$ cat src/rtl/mem_arbiter_pkg.sv
// Shared encodings for the memory arbiter: MMU access widths, FSM states and
// transaction-owner codes.
package mem_arbiter_pkg;

   localparam logic [1:0] MMU_WIDTH_BYTE = 2'd0;
   localparam logic [1:0] MMU_WIDTH_HALF = 2'd1;
   localparam logic [1:0] MMU_WIDTH_WORD = 2'd3;

   typedef enum logic [1:0] {
      ARB_IDLE  = 2'd0,
      ARB_ISSUE = 2'd1,
      ARB_WAIT  = 2'd2,
      ARB_RESP  = 2'd3
   } arb_state_e;

   localparam logic ARB_OWN_IF = 1'b0;
   localparam logic ARB_OWN_DM = 1'b1;

endpackage

$ cat src/rtl/mem_arbiter_arb_rr2.sv
// Two-requester round-robin picker. Bit 0 is fetch, bit 1 is data; a tie goes
// to the port that did not win the previous update.
module arb_rr2 (
   input  logic       clk,
   input  logic       reset,
   input  logic [1:0] req,
   input  logic       update,
   output logic [1:0] grant
);
   import mem_arbiter_pkg::*;

   logic last_grant_q;
   logic last_grant_d;

   always_comb begin
      grant = 2'b00;
      case (req)
         2'b01:   grant = 2'b01;
         2'b10:   grant = 2'b10;
         2'b11:   grant = (last_grant_q == ARB_OWN_DM) ? 2'b01 : 2'b10;
         default: grant = 2'b00;
      endcase
   end

   always_comb begin
      last_grant_d = last_grant_q;
      if (update && (grant != 2'b00)) begin
         last_grant_d = grant[1];
      end
   end

   always_ff @(posedge clk or posedge reset) begin
      if (reset) begin
         last_grant_q <= ARB_OWN_DM;
      end else begin
         last_grant_q <= last_grant_d;
      end
   end

endmodule

$ cat src/rtl/mem_arbiter.sv
// Arbitrates fetch and load/store requests onto the single MMU port: one issue
// cycle, wait for mmu_ready (or watchdog), then a one-cycle ack to the owner.
module mem_arbiter
   import mem_arbiter_pkg::*;
#(
   parameter int TIMEOUT = 16
) (
   input  logic        clk,
   input  logic        reset,
   input  logic        if_req,
   input  logic [31:0] if_addr,
   output logic        if_ack,
   output logic [31:0] if_rdata,
   output logic        if_err,
   input  logic        dm_req,
   input  logic        dm_we,
   input  logic        dm_signed,
   input  logic [1:0]  dm_width,
   input  logic [31:0] dm_addr,
   input  logic [31:0] dm_wdata,
   output logic        dm_ack,
   output logic [31:0] dm_rdata,
   output logic        dm_err,
   output logic        mmu_read_enable,
   output logic        mmu_write_enable,
   output logic        mmu_signed_read,
   output logic [1:0]  mmu_data_width,
   output logic [31:0] mmu_address,
   output logic [31:0] mmu_data_in,
   input  logic [31:0] mmu_data_out,
   input  logic        mmu_ready,
   output logic [1:0]  dbg_state
);

   arb_state_e  state_q, state_d;
   logic        owner_q, owner_d;
   logic        we_q, we_d;
   logic        signed_q, signed_d;
   logic [1:0]  width_q, width_d;
   logic [31:0] addr_q, addr_d;
   logic [31:0] wdata_q, wdata_d;
   logic [31:0] rdata_q, rdata_d;
   logic        err_q, err_d;
   logic [31:0] wd_cnt_q, wd_cnt_d;

   logic [1:0]  grant;
   logic        grant_update;

   assign grant_update = (state_q == ARB_IDLE) && mmu_ready;

   arb_rr2 u_rr (
      .clk    (clk),
      .reset  (reset),
      .req    ({dm_req, if_req}),
      .update (grant_update),
      .grant  (grant)
   );

   always_comb begin
      state_d  = state_q;
      owner_d  = owner_q;
      we_d     = we_q;
      signed_d = signed_q;
      width_d  = width_q;
      addr_d   = addr_q;
      wdata_d  = wdata_q;
      rdata_d  = rdata_q;
      err_d    = err_q;
      wd_cnt_d = wd_cnt_q;
      case (state_q)
         ARB_IDLE: begin
            if (grant_update && (grant != 2'b00)) begin
               state_d = ARB_ISSUE;
               if (grant[0]) begin
                  owner_d  = ARB_OWN_IF;
                  we_d     = 1'b0;
                  signed_d = 1'b0;
                  width_d  = MMU_WIDTH_WORD;
                  addr_d   = if_addr;
                  wdata_d  = 32'd0;
               end else begin
                  owner_d  = ARB_OWN_DM;
                  we_d     = dm_we;
                  signed_d = dm_signed;
                  width_d  = dm_width;
                  addr_d   = dm_addr;
                  wdata_d  = dm_wdata;
               end
            end
         end
         ARB_ISSUE: begin
            state_d = ARB_WAIT;
         end
         ARB_WAIT: begin
            if (mmu_ready) begin
               rdata_d = we_q ? 32'd0 : mmu_data_out;
               state_d = ARB_RESP;
            end else if ((TIMEOUT != 0) && (wd_cnt_q == 32'(TIMEOUT - 1))) begin
               // Watchdog expiry completes the transaction with an error flag.
               err_d   = 1'b1;
               rdata_d = 32'd0;
               state_d = ARB_RESP;
            end else begin
               wd_cnt_d = wd_cnt_q + 32'd1;
            end
         end
         ARB_RESP: begin
            state_d  = ARB_IDLE;
            wd_cnt_d = 32'd0;
            err_d    = 1'b0;
         end
         default: state_d = ARB_IDLE;
      endcase
   end

   always_ff @(posedge clk or posedge reset) begin
      if (reset) begin
         state_q  <= ARB_IDLE;
         owner_q  <= ARB_OWN_IF;
         we_q     <= 1'b0;
         signed_q <= 1'b0;
         width_q  <= 2'd0;
         addr_q   <= 32'd0;
         wdata_q  <= 32'd0;
         rdata_q  <= 32'd0;
         err_q    <= 1'b0;
         wd_cnt_q <= 32'd0;
      end else begin
         state_q  <= state_d;
         owner_q  <= owner_d;
         we_q     <= we_d;
         signed_q <= signed_d;
         width_q  <= width_d;
         addr_q   <= addr_d;
         wdata_q  <= wdata_d;
         rdata_q  <= rdata_d;
         err_q    <= err_d;
         wd_cnt_q <= wd_cnt_d;
      end
   end

   // Access attributes stay on the bus through WAIT: the MMU reads them combinationally.
   logic in_xact;
   logic resp;
   assign in_xact = (state_q == ARB_ISSUE) || (state_q == ARB_WAIT);
   assign resp    = (state_q == ARB_RESP);

   assign mmu_read_enable  = (state_q == ARB_ISSUE) && !we_q;
   assign mmu_write_enable = (state_q == ARB_ISSUE) && we_q;
   assign mmu_signed_read  = in_xact && signed_q;
   assign mmu_data_width   = in_xact ? width_q : 2'd0;
   assign mmu_address      = in_xact ? addr_q : 32'd0;
   assign mmu_data_in      = in_xact ? wdata_q : 32'd0;

   assign if_ack   = resp && (owner_q == ARB_OWN_IF);
   assign if_rdata = if_ack ? rdata_q : 32'd0;
   assign if_err   = if_ack && err_q;
   assign dm_ack   = resp && (owner_q == ARB_OWN_DM);
   assign dm_rdata = dm_ack ? rdata_q : 32'd0;
   assign dm_err   = dm_ack && err_q;

   assign dbg_state = state_q;

endmodule

$ cat config.mk
export PLATFORM = ihp-sg13g2
export DESIGN_NAME = mem_arbiter
export DESIGN_NICKNAME = d
export VERILOG_FILES = /design/src/rtl/mem_arbiter_pkg.sv /design/src/rtl/mem_arbiter_arb_rr2.sv /design/src/rtl/mem_arbiter.sv
export SDC_FILE = /design/constraint.sdc
export NUM_CORES = 1
export LEC_CHECK = 0
export ABC_AREA = 1
export BUFFER_PORTS_ARGS = -buffer_cell sg13g2_buf_2
export CAP_MARGIN = 20
export CORE_MARGIN = 17
export CORE_UTILIZATION = 29
export CTS_BUF_LIST = sg13g2_buf_2 sg13g2_buf_4 sg13g2_buf_8
export CTS_CLUSTER_SIZE = 7
export DETAILED_ROUTE_END_ITERATION = 12
export HOLD_SLACK_MARGIN = 0.02
export PLACE_DENSITY_LB_ADDON = 0.25
export SYNTH_ARGS = -nofsm -noshare
export SYNTH_HDL_FRONTEND = slang
export SYNTH_SLANG_ARGS = --single-unit
$ cat constraint.sdc
create_clock -name clk -period 7.92 [get_ports clk]
set_input_delay 0.792 -clock clk [delete_from_list [all_inputs] [get_ports clk]]
set_output_delay 0.792 -clock clk [all_outputs]
set_load 0.02 [all_outputs]
$ cat ihp-sg13g2_excerpts/config.mk
# From ihp-sg13g2/config.mk (excerpt)
# A value set with ?= is a default, which the design's own settings replace.
export DONT_USE_CELLS += \
sg13g2_lgcp_1 \
sg13g2_sighold \
sg13g2_slgcp_1 \
sg13g2_dfrbp_2
export IO_PLACER_V ?= Metal2
export IO_PLACER_H ?= Metal3
export CORE_MARGIN ?= 17.5
export PLACE_DENSITY ?= 0.65
export MIN_ROUTING_LAYER    ?= Metal2
export MAX_ROUTING_LAYER    ?= Metal5
$ cat ihp-sg13g2_excerpts/tech.lef
# From ihp-sg13g2/lef/sg13g2_tech.lef (excerpt)
LAYER Metal2
  TYPE ROUTING ;
  DIRECTION VERTICAL ;
  PITCH 0.48 ;
  WIDTH 0.20 ;
END Metal2
LAYER Metal3
  TYPE ROUTING ;
  DIRECTION HORIZONTAL ;
  PITCH 0.42 ;
  WIDTH 0.20 ;
END Metal3
LAYER Metal4
  TYPE ROUTING ;
  DIRECTION VERTICAL ;
  PITCH 0.48 ;
  WIDTH 0.20 ;
END Metal4
LAYER Metal5
  TYPE ROUTING ;
  DIRECTION HORIZONTAL ;
  PITCH 0.42 ;
  WIDTH 0.20 ;
END Metal5
# From ihp-sg13g2/lef/sg13g2_stdcell.lef (excerpt)
SITE CoreSite
  CLASS CORE ;
  SIZE 0.48 BY 3.78 ;
END CoreSite
$ cat ihp-sg13g2_excerpts/setRC.tcl
# From ihp-sg13g2/setRC.tcl (excerpt)
# kohm/um and pF/um, for estimates until the routed wires are extracted.
set_layer_rc -layer Metal2 -resistance 2.53519E-03 -capacitance 1.69121E-04
set_layer_rc -layer Metal3 -resistance 1.54329E-03 -capacitance 1.82832E-04
set_layer_rc -layer Metal4 -resistance 6.31424E-04 -capacitance 1.66454E-04
set_layer_rc -layer Metal5 -resistance 6.84051E-04 -capacitance 8.57431E-05
set_wire_rc -signal -resistance 2.07259E-03 -capacitance 1.73072E-04
set_wire_rc -clock -resistance 2.48603E-03 -capacitance 1.44812E-04
$ cat ihp-sg13g2_excerpts/cells.lib
/* Parts of the Liberty data used for synthesis and timing (excerpt, values as in the source).
   Cells: for some kinds of gate, the type with the most instances after synthesis (run 1). It also
   covers part of the worst setup path after synthesis (run 1). Some of that path's arcs have their
   delay table, in full. Everything else is left out. */
/* ihp-sg13g2/lib/sg13g2_stdcell_typ_1p20V_25C.lib */
library (sg13g2_stdcell_typ_1p20V_25C) {
  delay_model : table_lookup;
  capacitive_load_unit (1,pf);
  leakage_power_unit : "1pW";
  time_unit : "1ns";
  voltage_unit : "1V";
  input_threshold_pct_fall : 50;
  input_threshold_pct_rise : 50;
  nom_temperature : 25;
  nom_voltage : 1.2;
  output_threshold_pct_fall : 50;
  output_threshold_pct_rise : 50;
  slew_lower_threshold_pct_fall : 20;
  slew_lower_threshold_pct_rise : 20;
  slew_upper_threshold_pct_fall : 80;
  slew_upper_threshold_pct_rise : 80;
  operating_conditions (sg13g2_stdcell_typ_1p20V_25C) {
    process : 1;
    temperature : 25;
    voltage : 1.2;
  }
  lu_table_template (TIMING_DELAY_7x7ds1) {
    variable_1 : input_net_transition;
    variable_2 : total_output_net_capacitance;
  }
  cell (sg13g2_buf_1) {
    area : 7.2576;
    pin (X) {
      direction : "output";
      function : "A";
      max_capacitance : 0.3;
      timing () {
        related_pin : "A";
        timing_sense : positive_unate;
        timing_type : combinational;
        cell_rise (TIMING_DELAY_7x7ds1) {
          index_1 ("0.0186, 0.0966, 0.174, 0.3294, 0.6408, 1.263, 2.5074");
          index_2 ("0.001, 0.0234, 0.039, 0.0648, 0.108, 0.18, 0.3");
          values ( \
            "0.0497009, 0.115315, 0.158891, 0.230819, 0.350969, 0.551218, 0.884669", \
            "0.0829743, 0.149228, 0.192875, 0.26469, 0.385024, 0.585176, 0.91895", \
            "0.103788, 0.170779, 0.214343, 0.286279, 0.406452, 0.606907, 0.940268", \
            "0.132908, 0.202704, 0.246186, 0.317797, 0.437829, 0.63809, 0.971759", \
            "0.172056, 0.249008, 0.292117, 0.363637, 0.483223, 0.683356, 1.01661", \
            "0.224761, 0.315172, 0.358203, 0.429152, 0.5489, 0.747993, 1.08054", \
            "0.295565, 0.406667, 0.45348, 0.525325, 0.64542, 0.845755, 1.1786" \
          );
        }
      }
    }
    pin (A) {
      direction : "input";
      capacitance : 0.00226339;
    }
  }
  cell (sg13g2_dfrbpq_1) {
    area : 48.9888;
    cell_leakage_power : 510.516;
    pin (Q) {
      direction : "output";
      function : "IQ";
      max_capacitance : 0.3;
      timing () {
        related_pin : "CLK";
        timing_sense : non_unate;
        timing_type : rising_edge;
        cell_rise (TIMING_DELAY_7x7ds1) {
          index_1 ("0.0186, 0.0966, 0.174, 0.3294, 0.6408, 1.263, 2.5074");
          index_2 ("0.001, 0.0234, 0.039, 0.0648, 0.108, 0.18, 0.3");
          values ( \
            "0.156312, 0.221556, 0.264872, 0.336742, 0.456284, 0.655461, 0.98727", \
            "0.193883, 0.259702, 0.303134, 0.374646, 0.494267, 0.693571, 1.02603", \
            "0.219552, 0.28525, 0.328671, 0.400172, 0.519756, 0.718981, 1.05283", \
            "0.258003, 0.323679, 0.367198, 0.438686, 0.558207, 0.75734, 1.0894", \
            "0.313349, 0.378983, 0.422406, 0.494019, 0.613563, 0.812697, 1.14462", \
            "0.389671, 0.455303, 0.498808, 0.570266, 0.689911, 0.889149, 1.22102", \
            "0.492522, 0.55849, 0.601935, 0.673454, 0.793027, 0.992345, 1.32417" \
          );
        }
      }
    }
    pin (CLK) {
      direction : "input";
      capacitance : 0.00276968;
    }
    pin (D) {
      direction : "input";
      capacitance : 0.00141962;
    }
    pin (RESET_B) {
      direction : "input";
      capacitance : 0.00508666;
    }
    ff (IQ,IQN) {
      clear : "RESET_B'";
      clocked_on : "CLK";
      next_state : "D";
    }
  }
  cell (sg13g2_inv_1) {
    area : 5.4432;
    cell_leakage_power : 63.0032;
    pin (Y) {
      direction : "output";
      function : "!(A)";
      max_capacitance : 0.3;
    }
    pin (A) {
      direction : "input";
      capacitance : 0.00286745;
    }
  }
  cell (sg13g2_nor2_1) {
    area : 7.2576;
    cell_leakage_power : 82.9235;
    pin (Y) {
      direction : "output";
      function : "!(A+B)";
      max_capacitance : 0.3;
      timing () {
        related_pin : "B";
        timing_sense : negative_unate;
        timing_type : combinational;
        cell_rise (TIMING_DELAY_7x7ds1) {
          index_1 ("0.0186, 0.0966, 0.174, 0.3294, 0.6408, 1.263, 2.5074");
          index_2 ("0.001, 0.0234, 0.039, 0.0648, 0.108, 0.18, 0.3");
          values ( \
            "0.0354437, 0.167884, 0.257977, 0.406183, 0.654438, 1.06774, 1.75696", \
            "0.0583183, 0.203188, 0.293381, 0.442158, 0.690831, 1.10461, 1.79402", \
            "0.0706742, 0.236449, 0.327929, 0.476635, 0.725244, 1.14, 1.82824", \
            "0.0875366, 0.294866, 0.395804, 0.54924, 0.798443, 1.21217, 1.90141", \
            "0.110238, 0.382659, 0.507416, 0.682432, 0.944948, 1.36212, 2.05097", \
            "0.139966, 0.503209, 0.664244, 0.885028, 1.19355, 1.64636, 2.34522", \
            "0.178398, 0.659607, 0.878351, 1.16965, 1.5666, 2.11326, 2.89652" \
          );
        }
      }
    }
    pin (A) {
      direction : "input";
      capacitance : 0.00304068;
    }
    pin (B) {
      direction : "input";
      capacitance : 0.00291906;
    }
  }
}
==> After elaboration in Yosys (flattened, before gate mapping) <==
Index checks and enable logic that the tools add are counted.
{ "totals": {"regBits": 137, "inputBits": 137} }
{ "classes": {"n_mux": 26, "n_eq_ne": 12, "reduce_logical": 20, "bitwise": 1, "add_sub_neg": 1} }
{ "ops": {"columns": ["operator", "count"], "rows": [
  ["32-bit 2-to-1 mux", 11],
  ["32-bit case mux with 2 select lines", 1],
  ["32-bit by 1-bit adder with 32-bit output, second input constant", 1],
  ["32-bit by 4-bit == test with 1-bit output, second input constant", 1],
  ["2-bit 2-to-1 mux", 6],
  ["1-bit logical AND", 9],
  ["2-bit == test, second input constant", 4],
  ["2-bit case mux with 4 select lines", 1],
  ["2-bit inequality test, second input constant", 3],
  ["2-bit case mux with 3 select lines", 1],
  ["2-bit AND reduction", 3],
  ["3-bit AND reduction", 2],
  ["2-bit nonzero test", 3],
  ["1-bit 2-to-1 mux", 5],
  ["2-bit by 1-bit == test with 1-bit output, second input constant", 2],
  ["3-bit inequality test, second input constant", 1],
  ["2-bit zero test", 1],
  ["2-bit by 1-bit inequality test with 1-bit output, second input constant", 1],
  ["1-bit case mux with 2 select lines", 1],
  ["1-bit zero test", 1],
  ["1-bit logical OR", 1],
  ["1-bit inverter", 1]
]} }

==> Depth between registers and ports, before layout <==
Gate-level depths: netlist (run 1).
{ "depth": {"word_depth": 6, "depth_mapped": 16, "ltp_nobuf": 14} }

==> Modules after synthesis <==
Synthesis (run 1) repeated with hierarchy kept, for this count alone.
{ "hier_totals": {"hier_cells": 896, "hier_area_um2": 12604.6} }
{ "by_module_without_submodules": {"columns": ["mod", "cells_each", "n_inst", "seq_area_each_um2", "area_each_um2"], "rows": [
  ["mem_arbiter", 885, 1, 6662.5, 12475.7],
  ["arb_rr2", 11, 1, 49.0, 128.8]
]} }

==> Least setup slack after synthesis (run 1) <==
Ideal clock, no wire load.
{ "synth_path": {"path_type": "reg-to-output", "from": "register state_q[1], in the netlist dbg_state[1]", "to": "output dm_rdata[10]", "setup_slack_ps": 5908, "path_stages_with_launch": 7, "arrival_ps": 1220, "path_cell_list": "dfrbpq_1 -> buf_1 -> nand2_1 -> nor2_1 -> inv_1 -> buf_1 -> nor2_1"} }
{ "synth_via": {"elab_chain_len": 3} }
{ "synth_lines": {"columns": ["element", "line", "rtl"], "rows": [
  ["start, declared", "mem_arbiter.sv:35", "arb_state_e state_q, state_d;"],
  ["start signal, assigned", "mem_arbiter.sv:129", "state_q <= state_d;"],
  ["2-bit == test", "mem_arbiter.sv:146", "assign resp = (state_q == ARB_RESP);"],
  ["1-bit logical AND", "mem_arbiter.sv:158", "assign dm_ack = resp && (owner_q == ARB_OWN_DM);"],
  ["via dm_ack", "mem_arbiter.sv:21", "output logic dm_ack,"],
  ["32-bit 2-to-1 mux", "mem_arbiter.sv:159", "assign dm_rdata = dm_ack ? rdata_q : 32'd0;"],
  ["end, declared", "mem_arbiter.sv:22", "output logic [31:0] dm_rdata,"]
]} }
The timed path passes the listed nets, and every way through them passes these cells.

==> Final worst setup path (run 1) <==
{ "layout_path": {"from": "register state_q[0], in the netlist dbg_state[0]", "to": "output mmu_address[20]"} }
{ "layout_via": {"elab_chain_len": 3, "word_cells_on_any_way": 4} }
{ "layout_lines": {"columns": ["element", "line", "rtl"], "rows": [
  ["2-bit by 1-bit == test with 1-bit output / 2-bit == test (equally long branches)", "mem_arbiter.sv:145", "assign in_xact = (state_q == ARB_ISSUE) || (state_q == ARB_WAIT);"],
  ["1-bit logical OR *", "mem_arbiter.sv:145", null],
  ["32-bit 2-to-1 mux *", "mem_arbiter.sv:152", "assign mmu_address = in_xact ? addr_q : 32'd0;"],
  ["end, declared", "mem_arbiter.sv:28", "output logic [31:0] mmu_address,"]
]} }
Every way passes the cells marked *; elsewhere a longest branch is shown, timed or not.

==> Use of the excerpt's cells after synthesis (run 1) <==
{ "synth_cells_by_type": {"columns": ["cell", "count", "total_area_um2"], "rows": [
  ["nor2_1", 160, 1161.2],
  ["inv_1", 151, 821.9],
  ["dfrbpq_1", 137, 6711.5],
  ["buf_1", 50, 362.9],
  ["other types (19)", 377, 3404.3],
  ["all cells", 875, 12461.8]
]} }

==> Slew, load and delay along the worst setup path after synthesis (run 1) <==
Ideal clock, no wire load.
{ "synth_path_start": {"path_type": "reg-to-output", "launch_clk_at_ns": 0.0000} }
{ "synth_path_arcs": {"columns": ["cell", "arc", "edge_in_out", "input_transition_ns", "load_cap_pF", "cell_delay_ns"], "rows": [
  ["dfrbpq_1", "CLK to Q", "rise to rise", 0.0000, 0.0223, 0.2092],
  ["buf_1", "A to X", "rise to rise", 0.0989, 0.0211, 0.1430],
  ["nand2_1", "B to Y", "rise to fall", 0.0952, 0.0267, 0.1780],
  ["nor2_1", "B to Y", "fall to rise", 0.1746, 0.0229, 0.2331],
  ["inv_1", "A to Y", "rise to fall", 0.2175, 0.0152, 0.1254],
  ["buf_1", "A to X", "fall to fall", 0.0905, 0.0284, 0.1508],
  ["nor2_1", "B to Y", "fall to rise", 0.0953, 0.0200, 0.1806]
]} }
{ "synth_capture": {"arrival_ns": 1.2201, "required_ns": 7.1280, "setup_slack_ns": 5.9079} }

==> results.py, run 1 <==
metrics = {
    "cells_and_area": {
        "layout_commonest_cell": "buf_2",
        "most_frequent_cells_in_the_layout": "buf_2 (275), inv_1 (160), nor2_1 (160), dfrbpq_1 (137), nand2_1 (102)",
        "area_growth_pct": 31.65,
        "drive_above_1_share_pct": 27.31,
        "num_antenna_cells": 0,
        "design.final.nets": 1375,
        "fill_cells": 2733,
    },
    "global_route": {
        "grt_antenna_before_repair": 0,
        "grt_max_degree": 17,
        "global_route_wire_length_before_repair_mm": 48.28,
        "grt-ovfl-total": 0,
        "grt_pass1_vias": 7176,
        "grt_util_all_layers_pct": 7.084,
    },
    "power_and_ir_drop": {
        "power_switching_mw": 0.7805,
        "cellPowerDensity_mw_per_mm2": 167.2,
        "ir_drop_mv": 2.190,
        "p_leak_nw": 1694,
        "comb_power_share_pct": 28.1,
        "power_switching_share_pct": 28.45,
        "seq_power_share_pct": 47.0,
        "part_of_the_total_power_dissipated_in_the_clock_network_pct": 24.8,
        "power_report.internal_total_mw": 1.961,
    },
    "floorplanning": {
        "start_util_pct": 29.51,
        "num_tap_cells": 0,
        "die_outline_height_um": 241.3,
        "floorplan.die_area_mm2": 0.05823,
        "ios": 276,
        "fp.dieW_um": 241.3,
        "floorplan.rows": 54,
        "core_area_mm2": 0.04223,
    },
    "timing": {
        "worst-slew-pin-transition_ps": 803.1,
        "setup-violations-final": 0,
        "pins_over_their_fanout_limit": 1,
        "finalHoldViolCount": 0,
        "slew_headroom_pct": 67.97,
        "finalClockSkew_ps": 19.03,
        "finalWorstPathRequiredPeriod_ps": 2824,
        "final-max-slew-violation-count": 0,
        "final_min_period_over_clock_period_pct": 35.66,
        "grt_setup_unrepaired": "no",
        "setup_slack_ps": 5096,
        "timing.setup.tns_ps": 0,
        "timing.fmax_mhz": 354.1,
    },
    "logic_synthesis": {
        "synth_area_per_cell_um2": 14.24,
        "synth_seq_area_share_pct": 53.86,
        "post_synth_inst_count": 875,
        "ys_seq_elements": 137,
        "yosysWarningCount": 1,
        "synthDistinctLibCells": 23,
        "synth_nets": 1012,
        "netlist_area_mm2": 0.01246,
    },
    "critical_path": {
        "crit_path_max_fanout": 8,
        "setup.worst_path.start_class": "flop",
        "critical_path_arrival_ps": 2030,
        "timing.critical_path.to_type": "output pin",
        "worst-setup-path-type": "reg2out",
        "worst_endpoint_required_time_ps": 7130,
    },
    "worst_hold_path": {
        "hold_path_class": "reg2reg",
    },
    "clock_tree": {
        "cts-resized-gates": 0,
        "clock_tree_buf_depth": 3,
        "cts_max_level": 5,
        "clock-sinks": 137,
        "cts.reportedPaths.clkPinSlew_ps": 30,
        "tritoncts.num_buffers": 49,
        "hold_buffers": 0,
        "cts_post_setup_buffers_inserted": 0,
        "clock_latency_ps": 310,
        "clk_root_buffer_cell": "buf_8",
        "clock_tree_from_tritoncts": "built",
    },
    "routing": {
        "routedLengthmetal2_mm": 15.89,
        "first_pass_iters": 4,
        "route.detailed.vias_per_inst": 5.411,
        "final_antenna_net_count": 0,
        "postRouteWirelength_mm": 31.23,
        "drc": 0,
        "vias": 6737,
        "highest-signal-layer": "Metal4",
        "wire_per_inst_um": 25.08,
        "metal4_length_um": 327,
        "metal3_wire_length_mm": 15.01,
        "drt_first_iter_violations": 262,
    },
    "placement": {
        "dp_hpwl_mm": 25.52,
        "port-buffer-count": 275,
        "place_congestion": 0.6064,
        "placement.setup.worst_slack_ps": 5024,
    },
    "outcome": {
        "violations_in_the_final_reports": "fanout limit",
        "status": "finished with violations",
    },
    "flow_run": {
        "timing.max_cap.violations": 0,
    },
}
[metrics by stage]
| stage | instances | utilization, % | cell area [um2] | hold slack (ps) | power (mW) |
|---|---|---|---|---|---|
| detailed placement | 1187 | 36.00 | 15200 | 281.3 | 2.079 |
| global placement | 1187 | 36.00 | 15200 | 274.2 | 2.077 |
| global route | 1245 | 38.85 | 16410 | 309.1 | 2.896 |
| finish | 1245 | 38.85 | 16410 | 287.2 | 2.744 |
| CTS | 1245 | 38.85 | 16410 | 288.0 | 2.769 |
| floorplan | 875 | - | 12460 | 264.6 | 1.760 |
[path summary, 6_finish.rpt]
check,startpoint,endpoint,depth (start not counted),slack [ps]
min in group asynchronous,reset,rdata_q[0],2,770
worst max-delay path,dbg_state[0],mmu_address[20],8,5100
worst min register to register,wd_cnt_q[3],wd_cnt_q[3],2,290
worst max register to register,wd_cnt_q[27],rdata_q[26],13,5540
worst min-delay path,wd_cnt_q[3],wd_cnt_q[3],2,290
max in group asynchronous,reset,addr_q[9],6,6120
[layer usage]
layer,GRT usage (%),vias up
Metal2,16.24,3052
Metal5,0,-
Metal4,0,0
Metal3,12.43,57
Metal1,-,3628
[worst max-delay path, cell delays in order, from the launching register on]
cell      delay [ps]
dfrbpq_1         270
nor2_1           110
nor2_1           300
buf_1            250
buf_1            230
buf_1            200
buf_1            200
nor2_1            70
buf_2            100
[flip-flops by register name, indices dropped and copies added (netlist names)]
signal	cells
width_q	2
dbg_state	2
wd_cnt_q	32
rdata_q	32
signed_q	1
u_rr.last_grant_q	1
addr_q	32
we_q	1
owner_q	1
wdata_q	32
err_q	1
[synth_stat cells]
library cell / instances / area share (%)
a22oi_1: 35 / 3.0
buf_8: 1 / 0.19
nor2_2: 5 / 0.44
nand4_1: 6 / 0.52
nand2b_1: 1 / 0.073
nand2_1: 102 / 5.9
nor2b_1: 2 / 0.15
dfrbpq_1: 137 / 54
a21oi_1: 47 / 3.4
buf_1: 50 / 2.9
nand3_1: 56 / 4.1
inv_1: 151 / 6.6
nor3_1: 13 / 0.95
nor2_1: 160 / 9.3
a21o_1: 1 / 0.10
buf_4: 1 / 0.12
nand2b_2: 1 / 0.12
and3_1: 1 / 0.10
nor4_1: 6 / 0.52
nor3_2: 4 / 0.52
o21ai_1: 89 / 6.5
nor2b_2: 2 / 0.20
nand2_2: 4 / 0.35
[power by group through the flow]
| stage | clock [mW] | combinational (mW) | sequential [mW] |
|---|---|---|---|
| finish | 0.681 | 0.772 | 1.29 |
| global route | 0.730 | 0.862 | 1.30 |
| CTS | 0.694 | 0.782 | 1.29 |
| detailed placement | 0 | 0.780 | 1.30 |
| global placement | 0 | 0.781 | 1.30 |
| floorplan | 0 | 0.470 | 1.29 |
[layout make-up]
| cell class | count | area [um2] | area share (%) |
|---|---|---|---|
| clock inverter | 9 | 48.99 | 0.2986 |
| inverter | 151 | 821.9 | 5.009 |
| timing repair buffer | 364 | 3141 | 19.14 |
| clock buffer | 49 | 1156 | 7.044 |
| multi-input combinational | 535 | 4529 | 27.60 |
| sequential | 137 | 6711 | 40.90 |
[cells by family after synthesis]
logic type | Yosys count | synth area share (%)
AND/OR/NAND/NOR | 363 | 23.28
buffers and inverters | 203 | 9.813
AO/OA/AOI/OAI | 172 | 13.05
flip-flops | 137 | 53.86
No activity file was read; power rests on OpenSTA's default activity.
==> run 2: changes to the inputs <==
==> constraint.sdc (replaced) <==
create_clock -name clk -period 2.6 [get_ports clk]
set_input_delay 0.26 -clock clk [delete_from_list [all_inputs] [get_ports clk]]
set_output_delay 0.26 -clock clk [all_outputs]
set_load 0.02 [all_outputs]
==> run 2 against run 1 <==
  * The run still ends with fanout limit unresolved
  * Critical path depth increased by 5
  * Clock power grew to 3.1 times the previous value
  * Via count fell by 1.5%
  * First-iteration DRC count grew 7.3%
  * Combinational power grew to 3.1 times the previous value
  * Hold slack worse by 160 ps
  * Register-to-register slack worse by 5200 ps
  * Worst setup slack worse by 4700 ps
  * Final cell count grew 0.40%
==> results.py, run 2 (synthesized netlist as in run 1, its figures left out) <==
metrics = {
    "timing": {
        "setup-violations-final": 0,
        "finalClockSkew_ps": 13.58,
        "finalWorstPathRequiredPeriod_ps": 2220,
        "pins_over_their_fanout_limit": 1,
        "fin_worst_hold_slack_ps": 123.2,
        "final_min_period_over_clock_period_pct": 85.39,
        "grt_setup_unrepaired": "no",
        "timing.fmax_mhz": 450.4,
        "worst-slew-pin-transition_ps": 591.3,
        "slew_headroom_pct": 76.42,
        "timing.setup.tns_ps": 0,
        "final-max-slew-violation-count": 0,
        "finalHoldViolCount": 0,
    },
    "routing": {
        "wire_per_inst_um": 24.94,
        "vias": 6634,
        "metal3_wire_length_mm": 14.99,
        "routedLengthmetal2_mm": 15.79,
        "drc": 0,
        "final_antenna_net_count": 0,
        "postRouteWirelength_mm": 31.18,
        "metal4_length_um": 400,
        "route.detailed.vias_per_inst": 5.307,
        "drt_first_iter_violations": 281,
        "first_pass_iters": 4,
    },
    "clock_tree": {
        "clock_tree_buf_depth": 3,
        "cts_max_level": 5,
        "tritoncts.num_buffers": 49,
        "clock_latency_ps": 300,
        "hold_buffers": 0,
        "cts.reportedPaths.clkPinSlew_ps": 30,
        "cts_post_setup_buffers_inserted": 0,
        "cts-resized-gates": 0,
        "clock-sinks": 137,
        "clock_tree_from_tritoncts": "built",
        "clk_root_buffer_cell": "buf_8",
    },
    "floorplanning": {
        "num_tap_cells": 0,
        "floorplan.rows": 54,
        "fp.dieW_um": 241.3,
        "core_area_mm2": 0.04223,
        "start_util_pct": 29.51,
        "floorplan.die_area_mm2": 0.05823,
        "die_outline_height_um": 241.3,
        "ios": 276,
    },
    "critical_path": {
        "crit_path_max_fanout": 6,
        "termination_of_the_worst_setup_path": "wd_cnt_q[31]",
        "worst-setup-path-type": "reg2reg",
        "timing.critical_path.to_type": "flop",
        "reg2reg_depth": 13,
        "worst_r2r_startpoint": "wd_cnt_q[4]",
        "setup.worst_path.start_class": "flop",
        "worst_endpoint_required_time_ps": 2780,
        "regToRegEndpoint": "wd_cnt_q[31]",
        "setup.reg_to_reg.worst_slack_ps": 380,
        "startpoint": "wd_cnt_q[4]",
        "critical_path_arrival_ps": 2400,
    },
    "cells_and_area": {
        "layout_commonest_cell": "buf_2",
        "area_growth_pct": 32.29,
        "most_frequent_cells_in_the_layout": "buf_2 (280), nor2_1 (160), inv_1 (159), dfrbpq_1 (137), nand2_1 (102)",
        "stdcell_count": 1250,
        "drive_above_1_share_pct": 27.84,
        "num_antenna_cells": 0,
        "finalInstanceArea_mm2": 0.01649,
        "design.final.nets": 1380,
    },
    "global_route": {
        "grt_pass1_vias": 7273,
        "use_metal2_pct": 16.26,
        "globalRoute.busiestLayer": "Metal2",
        "grt-ovfl-total": 0,
        "metal3_track_demand_over_resource_in_global_routing_pct": 12.41,
        "gr-usage-metal4_pct": 0,
        "grt_util_all_layers_pct": 7.080,
        "grt_max_degree": 17,
        "grt_antenna_before_repair": 0,
        "global_route_wire_length_before_repair_mm": 48.12,
    },
    "placement": {
        "dp_hpwl_mm": 25.39,
        "dp.cells": 1192,
        "port-buffer-count": 275,
        "place_congestion": 0.5847,
        "placement.cell_area_mm2": 0.01528,
    },
    "outcome": {
        "violations_in_the_final_reports": "fanout limit",
        "status": "finished with violations",
    },
    "worst_hold_path": {
        "hold_depth": 3,
        "hold_path_class": "in2reg",
    },
    "flow_run": {
        "timing.max_cap.violations": 0,
    },
    "power_and_ir_drop": {
        "seq_power_share_pct": 46.6,
        "power_report.internal_total_mw": 6.031,
        "comb_power_share_pct": 28.8,
        "report.power.total_mw": 8.428,
        "power_switching_share_pct": 28.42,
        "ir_drop_mv": 5.797,
        "cellPowerDensity_mw_per_mm2": 511.2,
        "p_leak_nw": 1684,
        "part_of_the_total_power_dissipated_in_the_clock_network_pct": 24.6,
        "power_switching_mw": 2.395,
    },
}
run 2: how the worst min path moves through the flow:
stage                         start     endpoint  slack (ps)
floorplan               wd_cnt_q[3]  wd_cnt_q[3]         260
global placement        wd_cnt_q[1]  wd_cnt_q[1]         290
detailed placement      wd_cnt_q[3]  wd_cnt_q[3]         290
CTS                    dm_wdata[15]  wdata_q[15]          90
global route        mmu_data_out[8]   rdata_q[8]          80
finish                  dm_wdata[6]   wdata_q[6]         120
run 2: stage by stage:
step	util, %	setup WS [ps]
5_1_grt	39.04	41.59
6_report	39.04	379.8
3_3_place_gp	36.19	448.2
3_5_place_dp	36.19	383.8
2_1_floorplan	-	851.3
4_1_cts	39.04	367.4
run 2: area by class of cell:
class,instances,area [um2]
Fill cell,2779,25740
Sequential cell,137,6711
Multi-Input combinational cell,535,4529
Timing Repair Buffer,369,3219
Clock buffer,49,1156
Inverter,151,823.7
Clock inverter,9,48.99
run 2: critical path, stage by stage (launching register included):
cell and delay, ps:
dfrbpq_1 240, nand2_2 110, nor2_2 80, nand2_2 60, nor2_2 80, nand4_1 210, nor3_2 140, nand3_1 190
nor3_2 200, nand4_1 400, nor3_2 160, nand2_1 90, nand2b_2 40, nor2b_2 90
run 2: power groups by stage:
stage	clock (mW)	sequential [mW]	combinational, mW
2_1_floorplan	0	3.92	1.43
3_5_place_dp	0	3.95	2.45
3_3_place_gp	0	3.94	2.46
6_report	2.08	3.92	2.43
4_1_cts	2.11	3.93	2.46
5_1_grt	2.23	3.97	2.71
run 2: per-layer routing:
layer	up-vias	share of wire (%)
Metal2	2968	51
Metal5	-	0
Metal4	0	1.3
Metal1	3627	-
Metal3	39	48
